This design was run with a modified .lib file in place of the original IHP SG13G2 PDK's. Gate delays, capacitances and power were changed (see the excerpt below), so these are not the results of the original IHP SG13G2. The PDK's .lef, .gds and wire RC files are unchanged.

`src/rtl/cpu_pkg.sv`:
```
// -----------------------------------------------------------------------------
// cpu_pkg
// Shared CPU definitions: the 6-bit opcode constants used by the ALU, the final
// writeback mux and the register file, plus the write-enable decode that tells
// whether an opcode produces a destination-register result.
// -----------------------------------------------------------------------------
package cpu_pkg;

    localparam int OPC_W = 6;

    typedef logic [OPC_W-1:0] opc_t;

    localparam opc_t OPC_NOP   = 6'd0;
    localparam opc_t OPC_ADD   = 6'd1;
    localparam opc_t OPC_SUB   = 6'd2;
    localparam opc_t OPC_STORE = 6'd3;
    localparam opc_t OPC_LOAD  = 6'd4;
    localparam opc_t OPC_MOVE  = 6'd5;
    localparam opc_t OPC_SGE   = 6'd6;   // first of the SGE..NOT block
    localparam opc_t OPC_NOT   = 6'd15;  // last of the SGE..NOT block
    localparam opc_t OPC_MOVEI = 6'd16;
    localparam opc_t OPC_SLI   = 6'd17;
    localparam opc_t OPC_SRI   = 6'd18;
    localparam opc_t OPC_ADDI  = 6'd19;
    localparam opc_t OPC_SUBI  = 6'd20;
    localparam opc_t OPC_JUMP  = 6'd21;
    localparam opc_t OPC_BRA   = 6'd22;
    localparam opc_t OPC_ADDF  = 6'd23;
    localparam opc_t OPC_MULF  = 6'd24;

    // True when the opcode writes its destination register. Everything from
    // ADD through SUBI writes except STORE; ADDF and MULF also write. NOP,
    // STORE, JUMP, BRA and the unassigned range 25..63 do not.
    function automatic logic opc_writes_rd(input opc_t opc);
        logic writes;
        writes = 1'b0;
        if ((opc >= OPC_ADD) && (opc <= OPC_SUBI) && (opc != OPC_STORE)) begin
            writes = 1'b1;
        end
        if ((opc == OPC_ADDF) || (opc == OPC_MULF)) begin
            writes = 1'b1;
        end
        return writes;
    endfunction

endpackage

```
`src/rtl/wb_scoreboard.sv`:
```
// -----------------------------------------------------------------------------
// wb_scoreboard
// Pending-write scoreboard for the writeback stage. One pending bit per
// register: set when a writing instruction issues, cleared when its result
// commits. Keeps a registered count of pending bits and flags read-after-write
// hazards for the issuing instruction's two sources.
//
// Ports
//   clock          in   clock, rising edge
//   reset          in   synchronous active-high reset
//   iss_valid_i    in   an instruction issues this cycle
//   iss_writes_i   in   issuing opcode writes its destination
//   iss_rd_i       in   issuing destination index
//   commit_i       in   a register commit is active this cycle (rd != 0)
//   wb_rd_i        in   committing destination index
//   rs1_idx_i      in   issuing source 1 index
//   rs2_idx_i      in   issuing source 2 index
//   hazard_o       out  a source is pending and not served by the bypass
//   pend_cnt_o     out  number of pending registers
// -----------------------------------------------------------------------------
module wb_scoreboard #(
    parameter int NREG = 32,
    parameter int AW   = $clog2(NREG)
) (
    input  logic          clock,
    input  logic          reset,
    input  logic          iss_valid_i,
    input  logic          iss_writes_i,
    input  logic [AW-1:0] iss_rd_i,
    input  logic          commit_i,
    input  logic [AW-1:0] wb_rd_i,
    input  logic [AW-1:0] rs1_idx_i,
    input  logic [AW-1:0] rs2_idx_i,
    output logic          hazard_o,
    output logic [AW:0]   pend_cnt_o
);

    logic [NREG-1:0] pend_q, pend_d;
    logic [AW:0]     cnt_q, cnt_d;
    logic            set_en;
    logic            set_new;
    logic            clr_eff;
    logic            h1, h2;

    assign set_en = iss_valid_i && iss_writes_i && (iss_rd_i != '0);

    // Counter deltas are taken against the current bits so the count always
    // tracks popcount(pend): a re-set of a pending bit adds nothing, and a
    // clear overridden by a same-index set removes nothing.
    assign set_new = set_en && !pend_q[iss_rd_i];
    assign clr_eff = commit_i && pend_q[wb_rd_i] && !(set_en && (iss_rd_i == wb_rd_i));

    // NOTE: every signal assigned here gets its default first, so no path
    // through the block leaves a value held and no latch is inferred.
    always_comb begin
        pend_d = pend_q;
        if (commit_i) begin
            pend_d[wb_rd_i] = 1'b0;
        end
        // Applied after the clear so a same-index set wins: the newer
        // producer is still outstanding.
        if (set_en) begin
            pend_d[iss_rd_i] = 1'b1;
        end
        cnt_d = cnt_q + {{AW{1'b0}}, set_new} - {{AW{1'b0}}, clr_eff};
    end

    // NOTE: sequential state uses non-blocking assignments so every register
    // samples its pre-edge inputs, independent of statement order.
    always_ff @(posedge clock) begin
        if (reset) begin
            pend_q <= '0;
            cnt_q  <= '0;
        end else begin
            pend_q <= pend_d;
            cnt_q  <= cnt_d;
        end
    end

    // Only registered pend bits count, so an instruction reading its own
    // destination in its issue cycle does not hazard on itself.
    assign h1 = (rs1_idx_i != '0) && pend_q[rs1_idx_i] &&
                !(commit_i && (wb_rd_i == rs1_idx_i));
    assign h2 = (rs2_idx_i != '0) && pend_q[rs2_idx_i] &&
                !(commit_i && (wb_rd_i == rs2_idx_i));

    assign hazard_o   = iss_valid_i && (h1 || h2);
    assign pend_cnt_o = cnt_q;

endmodule

```
`src/rtl/wb_regfile.sv`:
```
// -----------------------------------------------------------------------------
// wb_regfile
// Writeback-stage register file. Commits the final writeback mux result into a
// NREG x DW register array, serves two combinational read ports with
// write-to-read bypass, and reports pending-write hazards to the issue stage
// through the scoreboard sub-module. Register 0 always reads as zero.
//
// Ports
//   clock      in   clock, rising edge
//   reset      in   synchronous active-high reset
//   WB_VALID   in   retiring instruction present
//   WB_OPC     in   retiring opcode
//   WB_RD      in   retiring destination index
//   MUX_OUT    in   writeback data
//   ISS_VALID  in   instruction issues this cycle
//   ISS_OPC    in   issuing opcode
//   ISS_RD     in   issuing destination index
//   RS1_IDX    in   read port 1 / issuing source 1
//   RS2_IDX    in   read port 2 / issuing source 2
//   RD1, RD2   out  read data
//   HAZARD     out  issuing source pending and not bypassed
//   PEND_CNT   out  number of pending registers
// -----------------------------------------------------------------------------
module wb_regfile
    import cpu_pkg::*;
#(
    parameter int NREG = 32,
    parameter int DW   = 32,
    parameter int AW   = $clog2(NREG)
) (
    input  logic          clock,
    input  logic          reset,
    input  logic          WB_VALID,
    input  logic [5:0]    WB_OPC,
    input  logic [AW-1:0] WB_RD,
    input  logic [DW-1:0] MUX_OUT,
    input  logic          ISS_VALID,
    input  logic [5:0]    ISS_OPC,
    input  logic [AW-1:0] ISS_RD,
    input  logic [AW-1:0] RS1_IDX,
    input  logic [AW-1:0] RS2_IDX,
    output logic [DW-1:0] RD1,
    output logic [DW-1:0] RD2,
    output logic          HAZARD,
    output logic [AW:0]   PEND_CNT
);

    logic [DW-1:0] regs_q [NREG];
    logic          commit;

    assign commit = WB_VALID && opc_writes_rd(WB_OPC) && (WB_RD != '0);

    // NOTE: the register array is reset explicitly because a cleared file is
    // architecturally visible after reset; this forces flops rather than RAM.
    always_ff @(posedge clock) begin
        if (reset) begin
            for (int i = 0; i < NREG; i++) begin
                regs_q[i] <= '0;
            end
        end else if (commit) begin
            regs_q[WB_RD] <= MUX_OUT;
        end
    end

    // Index 0 reads as zero with no bypass; otherwise a same-cycle commit to
    // the read index is forwarded ahead of the array.
    assign RD1 = (RS1_IDX == '0)                ? '0      :
                 (commit && (WB_RD == RS1_IDX)) ? MUX_OUT :
                                                  regs_q[RS1_IDX];
    assign RD2 = (RS2_IDX == '0)                ? '0      :
                 (commit && (WB_RD == RS2_IDX)) ? MUX_OUT :
                                                  regs_q[RS2_IDX];

    wb_scoreboard #(
        .NREG (NREG),
        .AW   (AW)
    ) u_scoreboard (
        .clock        (clock),
        .reset        (reset),
        .iss_valid_i  (ISS_VALID),
        .iss_writes_i (opc_writes_rd(ISS_OPC)),
        .iss_rd_i     (ISS_RD),
        .commit_i     (commit),
        .wb_rd_i      (WB_RD),
        .rs1_idx_i    (RS1_IDX),
        .rs2_idx_i    (RS2_IDX),
        .hazard_o     (HAZARD),
        .pend_cnt_o   (PEND_CNT)
    );

endmodule

```
`config.mk`:
```
export PLATFORM = ihp-sg13g2
export DESIGN_NAME = wb_regfile
export DESIGN_NICKNAME = d
export VERILOG_FILES = /design/src/rtl/cpu_pkg.sv /design/src/rtl/wb_scoreboard.sv /design/src/rtl/wb_regfile.sv
export SDC_FILE = /design/constraint.sdc
export NUM_CORES = 2
export LEC_CHECK = 0
export ABC_AREA = 1
export BUFFER_PORTS_ARGS = -buffer_cell sg13g2_buf_4
export CAP_MARGIN = 15
export CORE_ASPECT_RATIO = 0.6
export CORE_UTILIZATION = 55
export DETAILED_ROUTE_END_ITERATION = 16
export GPL_TIMING_DRIVEN = 0
export LIB_FILES = /design/modified/sg13g2_stdcell_typ_1p20V_25C.lib
export MAX_ROUTING_LAYER = Metal4
export PLACE_DENSITY = 0.75
export REMOVE_ABC_BUFFERS = 1
export SYNTH_ARGS = -nofsm -noshare
export SYNTH_HDL_FRONTEND = slang
export SYNTH_SLANG_ARGS = --single-unit
```
`constraint.sdc`:
```
create_clock -name clock -period 1.5 [get_ports clock]
set_input_delay 0.15 -clock clock [delete_from_list [all_inputs] [get_ports clock]]
set_output_delay 0.15 -clock clock [all_outputs]
set_load 0.02 [all_outputs]
```
`ihp-sg13g2_excerpts/config.mk`:
```
# From ihp-sg13g2/config.mk (excerpt)
# The design's config.mk overrides what is set with ?=.
export DONT_USE_CELLS += \
sg13g2_lgcp_1 \
sg13g2_sighold \
sg13g2_slgcp_1 \
sg13g2_dfrbp_2
export IO_PLACER_V ?= Metal2
export IO_PLACER_H ?= Metal3
export MIN_ROUTING_LAYER    ?= Metal2
export MAX_ROUTING_LAYER    ?= Metal5
```
`ihp-sg13g2_excerpts/tech.lef`:
```
# From ihp-sg13g2/lef/sg13g2_tech.lef (excerpt)
LAYER Metal1
  TYPE ROUTING ;
  DIRECTION HORIZONTAL ;
  PITCH 0.42 ;
  WIDTH 0.16 ;
END Metal1
LAYER Metal2
  TYPE ROUTING ;
  DIRECTION VERTICAL ;
  PITCH 0.48 ;
  WIDTH 0.20 ;
END Metal2
LAYER Metal3
  TYPE ROUTING ;
  DIRECTION HORIZONTAL ;
  PITCH 0.42 ;
  WIDTH 0.20 ;
END Metal3
LAYER Metal4
  TYPE ROUTING ;
  DIRECTION VERTICAL ;
  PITCH 0.48 ;
  WIDTH 0.20 ;
END Metal4
LAYER Metal5
  TYPE ROUTING ;
  DIRECTION HORIZONTAL ;
  PITCH 0.42 ;
  WIDTH 0.20 ;
END Metal5
# From ihp-sg13g2/lef/sg13g2_stdcell.lef (excerpt)
SITE CoreSite
  CLASS CORE ;
  SIZE 0.48 BY 3.78 ;
END CoreSite
```
`ihp-sg13g2_excerpts/setRC.tcl`:
```
# From ihp-sg13g2/setRC.tcl (excerpt)
# Resistance in kohm and capacitance in pF, per um of wire. Final timing uses extracted values instead.
set_layer_rc -layer Metal2 -resistance 2.53519E-03 -capacitance 1.69121E-04
set_layer_rc -layer Metal3 -resistance 1.54329E-03 -capacitance 1.82832E-04
set_layer_rc -layer Metal4 -resistance 6.31424E-04 -capacitance 1.66454E-04
set_layer_rc -layer Metal5 -resistance 6.84051E-04 -capacitance 8.57431E-05
set_wire_rc -signal -resistance 2.07259E-03 -capacitance 1.73072E-04
set_wire_rc -clock -resistance 2.48603E-03 -capacitance 1.44812E-04
```
`ihp-sg13g2_excerpts/modified/cells.lib`:
```
/* modified .lib (not the original values) */
/* An excerpt, not the whole library; the values are the modified ones that the flow read. It holds,
   for a selection of cell families, the type with the most total area after synthesis. It also
   covers part of the worst setup path after synthesis. Delay tables are given for some arcs of that
   path, cut to the rows and columns near its slews and loads. Where several tables fit an arc's
   edges, the slowest sets its delay; tables that set no delay on this path are left out. Further
   tables are examples, with their first few index points only. Other cells, attributes and tables
   are omitted. */
/* /design/modified/sg13g2_stdcell_typ_1p20V_25C.lib (modified) */
library (sg13g2_stdcell_typ_1p20V_25C) {
  delay_model : table_lookup;
  capacitive_load_unit (1,pf);
  leakage_power_unit : "1pW";
  time_unit : "1ns";
  voltage_unit : "1V";
  nom_voltage : 1.2;
  power_lut_template (POWER_7x7ds1) {
    variable_1 : input_transition_time;
    variable_2 : total_output_net_capacitance;
  }
  lu_table_template (TIMING_DELAY_7x7ds1) {
    variable_1 : input_net_transition;
    variable_2 : total_output_net_capacitance;
  }
  power_lut_template (passive_POWER_7x1ds1) {
    variable_1 : input_transition_time;
  }
  cell (sg13g2_a21o_1) {
    area : 12.7008;
    cell_leakage_power : 237.444;
    pin (X) {
      direction : "output";
      function : "((A1*A2)+B1)";
      max_capacitance : 0.3;
    }
    pin (A1) {
      direction : "input";
      capacitance : 0.00244582;
    }
    pin (A2) {
      direction : "input";
      capacitance : 0.00252661;
    }
    pin (B1) {
      direction : "input";
      capacitance : 0.00236847;
    }
  }
  cell (sg13g2_a221oi_1) {
    area : 14.5152;
    pin (Y) {
      direction : "output";
      function : "!((A1*A2)+(B1*B2)+C1)";
      max_capacitance : 0.3;
      timing () {
        related_pin : "A2";
        timing_sense : negative_unate;
        timing_type : combinational;
        when : "(A1 * B1 * !B2 * !C1)";
        cell_rise (TIMING_DELAY_7x7ds1) {
          index_1 ("0.0186, 0.0966");
          index_2 ("0.001, 0.0234");
          values ( \
            "0.096083, 0.257806", \
            "0.120599, 0.28334" \
          );
        }
      }
    }
    pin (A1) {
      direction : "input";
      capacitance : 0.0026699;
    }
    pin (A2) {
      direction : "input";
      capacitance : 0.00270222;
    }
    pin (B1) {
      direction : "input";
      capacitance : 0.00263208;
    }
    pin (B2) {
      direction : "input";
      capacitance : 0.00271853;
    }
    pin (C1) {
      direction : "input";
      capacitance : 0.00257031;
    }
  }
  cell (sg13g2_and3_1) {
    area : 12.7008;
    cell_leakage_power : 240.526;
    pin (X) {
      direction : "output";
      function : "(A*B*C)";
      max_capacitance : 0.3;
      timing () {
        related_pin : "A";
        timing_sense : positive_unate;
        timing_type : combinational;
        cell_rise (TIMING_DELAY_7x7ds1) {
          index_1 ("0.0186, 0.0966, 0.174");
          index_2 ("0.001, 0.0234, 0.039");
          values ( \
            "0.0692233, 0.127441, 0.161293", \
            "0.093709, 0.15232, 0.186393", \
            "0.111534, 0.171327, 0.205417" \
          );
        }
      }
    }
    pin (A) {
      direction : "input";
      capacitance : 0.00284001;
    }
    pin (B) {
      direction : "input";
      capacitance : 0.00281614;
    }
    pin (C) {
      direction : "input";
      capacitance : 0.00282518;
    }
  }
  cell (sg13g2_buf_1) {
    area : 7.2576;
    cell_leakage_power : 80.5314;
    pin (X) {
      direction : "output";
      function : "A";
      max_capacitance : 0.3;
    }
    pin (A) {
      direction : "input";
      capacitance : 0.00242183;
    }
  }
  cell (sg13g2_buf_2) {
    area : 9.072;
    pin (X) {
      direction : "output";
      function : "A";
      max_capacitance : 0.6;
      timing () {
        related_pin : "A";
        timing_sense : positive_unate;
        timing_type : combinational;
        cell_rise (TIMING_DELAY_7x7ds1) {
          index_1 ("0.0186, 0.0966");
          index_2 ("0.001, 0.0468");
          values ( \
            "0.0302769, 0.0681491", \
            "0.0504945, 0.0889504" \
          );
        }
      }
    }
    pin (A) {
      direction : "input";
      capacitance : 0.00280261;
    }
  }
  cell (sg13g2_dfrbpq_1) {
    area : 48.9888;
    cell_leakage_power : 750.459;
    pin (Q) {
      direction : "output";
      function : "IQ";
      max_capacitance : 0.3;
      timing () {
        related_pin : "CLK";
        timing_sense : non_unate;
        timing_type : rising_edge;
        cell_rise (TIMING_DELAY_7x7ds1) {
          index_1 ("0.0186, 0.0966");
          index_2 ("0.001, 0.0234, 0.039");
          values ( \
            "0.103166, 0.146227, 0.174816", \
            "0.127963, 0.171403, 0.200068" \
          );
        }
      }
    }
    pin (CLK) {
      direction : "input";
      capacitance : 0.00329592;
      internal_power () {
        rise_power (passive_POWER_7x1ds1) {
          index_1 ("0.0186, 0.0966, 0.174");
          values ( \
            "0.00762229, 0.00735574, 0.00737396" \
          );
        }
      }
    }
    pin (D) {
      direction : "input";
      capacitance : 0.00168935;
    }
    pin (RESET_B) {
      direction : "input";
      capacitance : 0.00605313;
    }
    ff (IQ,IQN) {
      clear : "RESET_B'";
      clocked_on : "CLK";
      next_state : "D";
    }
  }
  cell (sg13g2_inv_1) {
    area : 5.4432;
    cell_leakage_power : 88.2045;
    pin (Y) {
      direction : "output";
      function : "!(A)";
      max_capacitance : 0.3;
      timing () {
        related_pin : "A";
        timing_sense : negative_unate;
        timing_type : combinational;
        cell_rise (TIMING_DELAY_7x7ds1) {
          index_1 ("0.0186, 0.0966, 0.174");
          index_2 ("0.001, 0.0234");
          values ( \
            "0.0160405, 0.0662196", \
            "0.0310701, 0.0993556", \
            "0.0385783, 0.125603" \
          );
        }
      }
    }
    pin (A) {
      direction : "input";
      capacitance : 0.00275275;
    }
  }
  cell (sg13g2_mux2_1) {
    area : 18.144;
    cell_leakage_power : 332.558;
    pin (X) {
      direction : "output";
      function : "(!S*A0)+(S*A1)";
      max_capacitance : 0.3;
      timing () {
        related_pin : "S";
        timing_sense : negative_unate;
        timing_type : combinational;
        when : "(A0 * !A1)";
        cell_fall (TIMING_DELAY_7x7ds1) {
          index_1 ("0.0186, 0.0966");
          index_2 ("0.001, 0.0234");
          values ( \
            "0.0720756, 0.106436", \
            "0.0894358, 0.123758" \
          );
        }
      }
    }
    pin (A0) {
      direction : "input";
      capacitance : 0.00244688;
    }
    pin (A1) {
      direction : "input";
      capacitance : 0.00253846;
    }
    pin (S) {
      direction : "input";
      capacitance : 0.00444427;
    }
  }
  cell (sg13g2_nand2_1) {
    area : 7.2576;
    cell_leakage_power : 78.8082;
    pin (Y) {
      direction : "output";
      function : "!(A*B)";
      max_capacitance : 0.3;
      timing () {
        related_pin : "A";
        timing_sense : negative_unate;
        timing_type : combinational;
        cell_fall (TIMING_DELAY_7x7ds1) {
          index_1 ("0.0186, 0.0966");
          index_2 ("0.001, 0.0234");
          values ( \
            "0.0168836, 0.0695195", \
            "0.0296415, 0.0927354" \
          );
        }
      }
      internal_power () {
        related_pin : "B";
        rise_power (POWER_7x7ds1) {
          index_1 ("0.0186, 0.0966");
          index_2 ("0.001, 0.0234");
          values ( \
            "0.00122762, 0.00132047", \
            "0.00113161, 0.0012348" \
          );
        }
      }
    }
    pin (A) {
      direction : "input";
      capacitance : 0.00265506;
    }
    pin (B) {
      direction : "input";
      capacitance : 0.00273987;
    }
  }
  cell (sg13g2_nor2_1) {
    area : 7.2576;
    cell_leakage_power : 72.1434;
    pin (Y) {
      direction : "output";
      function : "!(A+B)";
      max_capacitance : 0.3;
      timing () {
        related_pin : "A";
        timing_sense : negative_unate;
        timing_type : combinational;
        cell_rise (TIMING_DELAY_7x7ds1) {
          index_1 ("0.0186, 0.0966");
          index_2 ("0.001, 0.0234");
          values ( \
            "0.0343973, 0.141792", \
            "0.0538007, 0.167313" \
          );
        }
      }
    }
    pin (A) {
      direction : "input";
      capacitance : 0.00285824;
    }
    pin (B) {
      direction : "input";
      capacitance : 0.00274392;
    }
  }
  cell (sg13g2_o21ai_1) {
    area : 9.072;
    cell_leakage_power : 130.439;
    pin (Y) {
      direction : "output";
      function : "!((A1+A2)*B1)";
      max_capacitance : 0.3;
      timing () {
        related_pin : "A2";
        timing_sense : negative_unate;
        timing_type : combinational;
        cell_fall (TIMING_DELAY_7x7ds1) {
          index_1 ("0.0186, 0.0966");
          index_2 ("0.001, 0.0234");
          values ( \
            "0.022807, 0.0775303", \
            "0.036288, 0.0978698" \
          );
        }
      }
      internal_power () {
        related_pin : "B1";
        rise_power (POWER_7x7ds1) {
          index_1 ("0.0186, 0.0966");
          index_2 ("0.001, 0.0234");
          values ( \
            "0.00110473, 0.00143974", \
            "0.00100468, 0.00128577" \
          );
        }
      }
    }
    pin (A1) {
      direction : "input";
      capacitance : 0.00313554;
    }
    pin (A2) {
      direction : "input";
      capacitance : 0.00310676;
    }
    pin (B1) {
      direction : "input";
      capacitance : 0.00298496;
    }
  }
  cell (sg13g2_or2_1) {
    area : 9.072;
    cell_leakage_power : 153.959;
    pin (X) {
      direction : "output";
      function : "(A+B)";
      max_capacitance : 0.3;
      timing () {
        related_pin : "A";
        timing_sense : positive_unate;
        timing_type : combinational;
        cell_rise (TIMING_DELAY_7x7ds1) {
          index_1 ("0.0186, 0.0966");
          index_2 ("0.001, 0.0234, 0.039");
          values ( \
            "0.030438, 0.0660641, 0.089518", \
            "0.0505064, 0.0864151, 0.109898" \
          );
        }
      }
    }
    pin (A) {
      direction : "input";
      capacitance : 0.00303656;
    }
    pin (B) {
      direction : "input";
      capacitance : 0.00282546;
    }
  }
  cell (sg13g2_tiehi) {
    area : 7.2576;
    cell_leakage_power : 65.034;
    pin (L_HI) {
      direction : "output";
      function : "1";
    }
  }
  cell (sg13g2_xnor2_1) {
    area : 14.5152;
    cell_leakage_power : 239.563;
    pin (Y) {
      direction : "output";
      function : "!(A^B)";
      max_capacitance : 0.3;
      timing () {
        related_pin : "A";
        timing_sense : non_unate;
        timing_type : combinational;
        cell_rise (TIMING_DELAY_7x7ds1) {
          index_1 ("0.0186, 0.0966");
          index_2 ("0.001, 0.0234, 0.039");
          values ( \
            "0.0397092, 0.136083, 0.201733", \
            "0.0598146, 0.159566, 0.225482" \
          );
        }
      }
    }
    pin (A) {
      direction : "input";
      capacitance : 0.00522826;
    }
    pin (B) {
      direction : "input";
      capacitance : 0.00473213;
    }
  }
}
```
Results with the modified .lib:
# Cells and area after synthesis, for the excerpt's cell types
[synth_cells_by_type]
columns = ["lib_cell", "count", "area_um2"]
rows = [
  ["dfrbpq_1", 1029, 50409.5],
  ["o21ai_1", 2046, 18561.3],
  ["nand2_1", 2173, 15770.8],
  ["inv_1", 803, 4370.9],
  ["buf_1", 355, 2576.4],
  ["buf_2", 272, 2467.6],
  ["a21o_1", 159, 2019.4],
  ["a221oi_1", 28, 406.4],
  ["mux2_1", 20, 362.9],
  ["nor2_1", 20, 145.2],
  ["xnor2_1", 8, 116.1],
  ["and3_1", 7, 88.9],
  ["or2_1", 2, 18.1],
  ["tiehi", 1, 7.3],
  ["other types (22)", 1574, 15682.5],
  ["all cells", 8497, 113003.3],
]

# Slew, load and delay along the worst setup path after synthesis
# OpenSTA, ideal clock, no wires.
[synth_launch]
path_kind = "input to output"
input_arrival_ns = 0.1500
[synth_arcs]
columns = ["lib_cell", "arc", "edges", "input_transition_ns", "load_pF", "arc_delay_ns"]
rows = [
  ["buf_2", "A -> X", "rise -> rise", 0.0000, 0.0104, 0.0332],
  ["buf_2", "A -> X", "rise -> rise", 0.0175, 0.0265, 0.0511],
  ["buf_2", "A -> X", "rise -> rise", 0.0348, 0.0257, 0.0550],
  ["buf_2", "A -> X", "rise -> rise", 0.0342, 0.0303, 0.0586],
  ["buf_1", "A -> X", "rise -> rise", 0.0390, 0.0292, 0.0758],
  ["mux2_1", "S -> X", "rise -> fall", 0.0686, 0.0027, 0.0858],
  ["a221oi_1", "A2 -> Y", "fall -> rise", 0.0178, 0.0027, 0.1081],
  ["nand2_1", "A -> Y", "rise -> fall", 0.0848, 0.0029, 0.0329],
  ["o21ai_1", "B1 -> Y", "fall -> rise", 0.0233, 0.0033, 0.0207],
  ["o21ai_1", "A2 -> Y", "rise -> fall", 0.0420, 0.0200, 0.0750],
]
[synth_path_end]
t_arrival_ns = 0.7461
t_required_ns = 1.3500
setup_slack_ns = 0.6039

Results with the modified .lib:
==> results.toml <==
[die]
dieArea_um2 = 239500
core_area_um2 = 203300
start_util = 0.5558
num_io_pins = 139
dieHeight_um = 386.1
die_width_um = 620.2
num_rows = 92
n_tap_cell = 0

[hold_path]
min-delay-path-class = "in2reg"
hold_path_depth = 3

[yosys]
synth_seq_cells = 1029
synth.distinct_cells = 36
synth-main-ff-cell = "dfrbpq_1"
synth_seq_area_share = 0.4461
syn_inst = 8497
syn_avg_cell_area_um2 = 13.30
ys_top_cells_by_count = "2173 x nand2_1, 2046 x o21ai_1, 1029 x dfrbpq_1"
synth.most_common_cell = "nand2_1"
synth_warnings = 1
yosysTopAreaCell = "dfrbpq_1"
netlist.area_leader.share = 0.4461
synthTopCellsByArea = "dfrbpq_1 45%, o21ai_1 16%, nand2_1 14%"
synth_area_um2 = 113000

[drt]
firstDrtPassIters = 8
postRouteAntennaNets = 0
via_per_inst = 7.194
drc = 0
drtIter0Drc = 10749
vias = 73756
wirelength_um = 434200
wl_per_cell_um = 42.35

[power]
ir_drop_mv = 26.96
p_total_w = 0.05309
p_per_area_nw_per_um2 = 396.7
p_leak_nw = 5638

[timing]
slew_headroom = 0.8526
max_freq_mhz = 623.7
fin_ws_ns = -0.1034
fin_skew_ns = 0.003354
drv_fanout = 1
fin_crit_sh = 1.069
timing.final.crit_period_ns = 1.603
final_max_slew_viol_count = 0
finalSetupViolCount = 67
hold_slack_ns = 0.1278
tns_ns = -2.005
rsz0062_at_grt = "true"
hold_viol = 0
worst_slew_pin_slew_ns = 0.3696

[clock_tree]
tritoncts = "done"
cts-root-buf = "buf_16"
clk_path_buf_depth = 4
numCtsBuffers = 178
clk_pin_slew_ns = 0.01
cts_hold_buf = 0
cts.sinks = 1029
htree_levels = 5
clk_latency_ns = 0.22

[global_route]
use_metal4 = 0.03959
grt_max_degree = 17
antenna_found_initial = 3
grt_util_metal2 = 0.4737
grt_first_pass_wirelength_um = 597300
grt_use_total = 0.3093
grt_use_metal3 = 0.3928
gr-total-overflow = 0
busiest_layer = "Metal2"
grt_pass1_vias = 66445

[critical_path]
path_class = "in2reg"
start_kind = "primary input"
cp_max_fo = 8
crit_required_ns = 1.63
reg2regPathDepth = 11
cp-end-kind = "flop"
cp.arrival_ns = 1.73

[placed_design]
gp_congestion = 0.5798
dp_hpwl_um = 329100
port_buffers = 138

[run_status]
violations = "fanout limit, setup timing"
status = "finished, violations left"

[flow_run]
cap_violations = 0

[cells_and_area]
area_growth_pct = 18.41
nNetsFinal = 10318
drive_above_1_share = 0.06400
cell type report:
cell class	count	area, um2
Inverter	857	4904
Clock inverter	1	10.89
Multi-Input combinational cell	5825	50270
Timing Repair Buffer	1330	12620
Fill cell	10301	69500
Clock buffer	179	8119
Sequential cell	1029	50410
Antenna cell	2	10.89
Tie cell	1029	7468
state kept, by name, indices dropped and copies added (netlist names):
signal / flops
u_scoreboard.pend_cnt_o: 6
u_scoreboard.pend_q: 31
regs_q: 992
power breakdown:
part           total [W]  internal, W  switching (W)
Sequential        0.0259       0.0258      0.0000423
Combinational    0.00601      0.00111        0.00490
Clock             0.0212       0.0110         0.0102
Total             0.0531       0.0379         0.0151
worst max-delay path, cell delays in order:
cell     delay (ns)
buf_4          0.04
buf_1          0.11
nor2_1         0.08
nand2_2        0.03
nand3_1        0.05
nor2_2         0.07
buf_1          0.05
buf_1          0.06
inv_4          0.03
nor3_2         0.09
buf_1          0.13
buf_1          0.13
nand3_1        0.26
buf_1          0.17
buf_1          0.17
o21ai_1        0.09
worst paths after layout:
path,startpoint,end,slack [ns]
worst max-delay path,WB_RD[1],regs_q[5][0]$_SDFFCE_PN0P_,-0.10
worst max register to register,u_scoreboard.pend_q[18]$_SDFF_PP0_,u_scoreboard.pend_cnt_o[4]$_SDFF_PP0_,0.54
worst min register to register,regs_q[26][7]$_SDFFCE_PN0P_,regs_q[26][7]$_SDFFCE_PN0P_,0.17
worst min-delay path,MUX_OUT[24],regs_q[20][24]$_SDFFCE_PN0P_,0.13
stage by stage:
step	instances	cell area, um2	setup WS, ns	util
after global placement	8878	114900	-7.042	0.5653
after CTS	10246	133100	-0.009441	0.6546
final	10252	133800	-0.1034	0.6581
after global routing	10251	133800	-0.01592	0.6581
after detailed placement	10045	123400	-1.304	0.6070
after floorplan	8740	112900	-1.412	-
cells by family after synthesis:
kind of cell           after synthesis  synth area share
flip-flops                        1029            0.4461
other                                1        0.00006422
buffers and inverters             1642            0.1095
multiplexers                        20          0.003211
XOR/XNOR                            14          0.001798
AND/OR/NAND/NOR                   3519            0.2500
AO/OA/AOI/OAI                     2272            0.1893
repair_timing:
item | in CTS | in global routing
pin swaps | 48 | 36
setup buffers | 26 | 10
gates resized for setup | 354 | 102
endpoints found under the setup margin | 65 | 67
per-layer routing:
metal / routed length [um] / vias to the layer above
Metal3: 209500 / 8002
Metal5: 0 / -
Metal1: - / 31225
Metal2: 154600 / 34529
Metal4: 70000 / 0
cell usage in the layout, fill, tap and decap left out, types with 13 or more instances in the layout:
master / instances
nand3_1: 1026
a221oi_1: 28
o21ai_1: 2046
inv_1: 794
buf_4: 205
nor2_1: 18
mux2_1: 20
inv_2: 45
inv_4: 13
nand4_1: 78
nand2_2: 24
buf_16: 193
a21o_1: 159
a22oi_1: 31
nand3b_1: 14
buf_1: 960
nand2_1: 2165
dfrbpq_1: 1029
buf_2: 105
buf_8: 46
tiehi: 1029
nand2b_1: 157
Note: power is estimated with default switching activity, not from simulation.
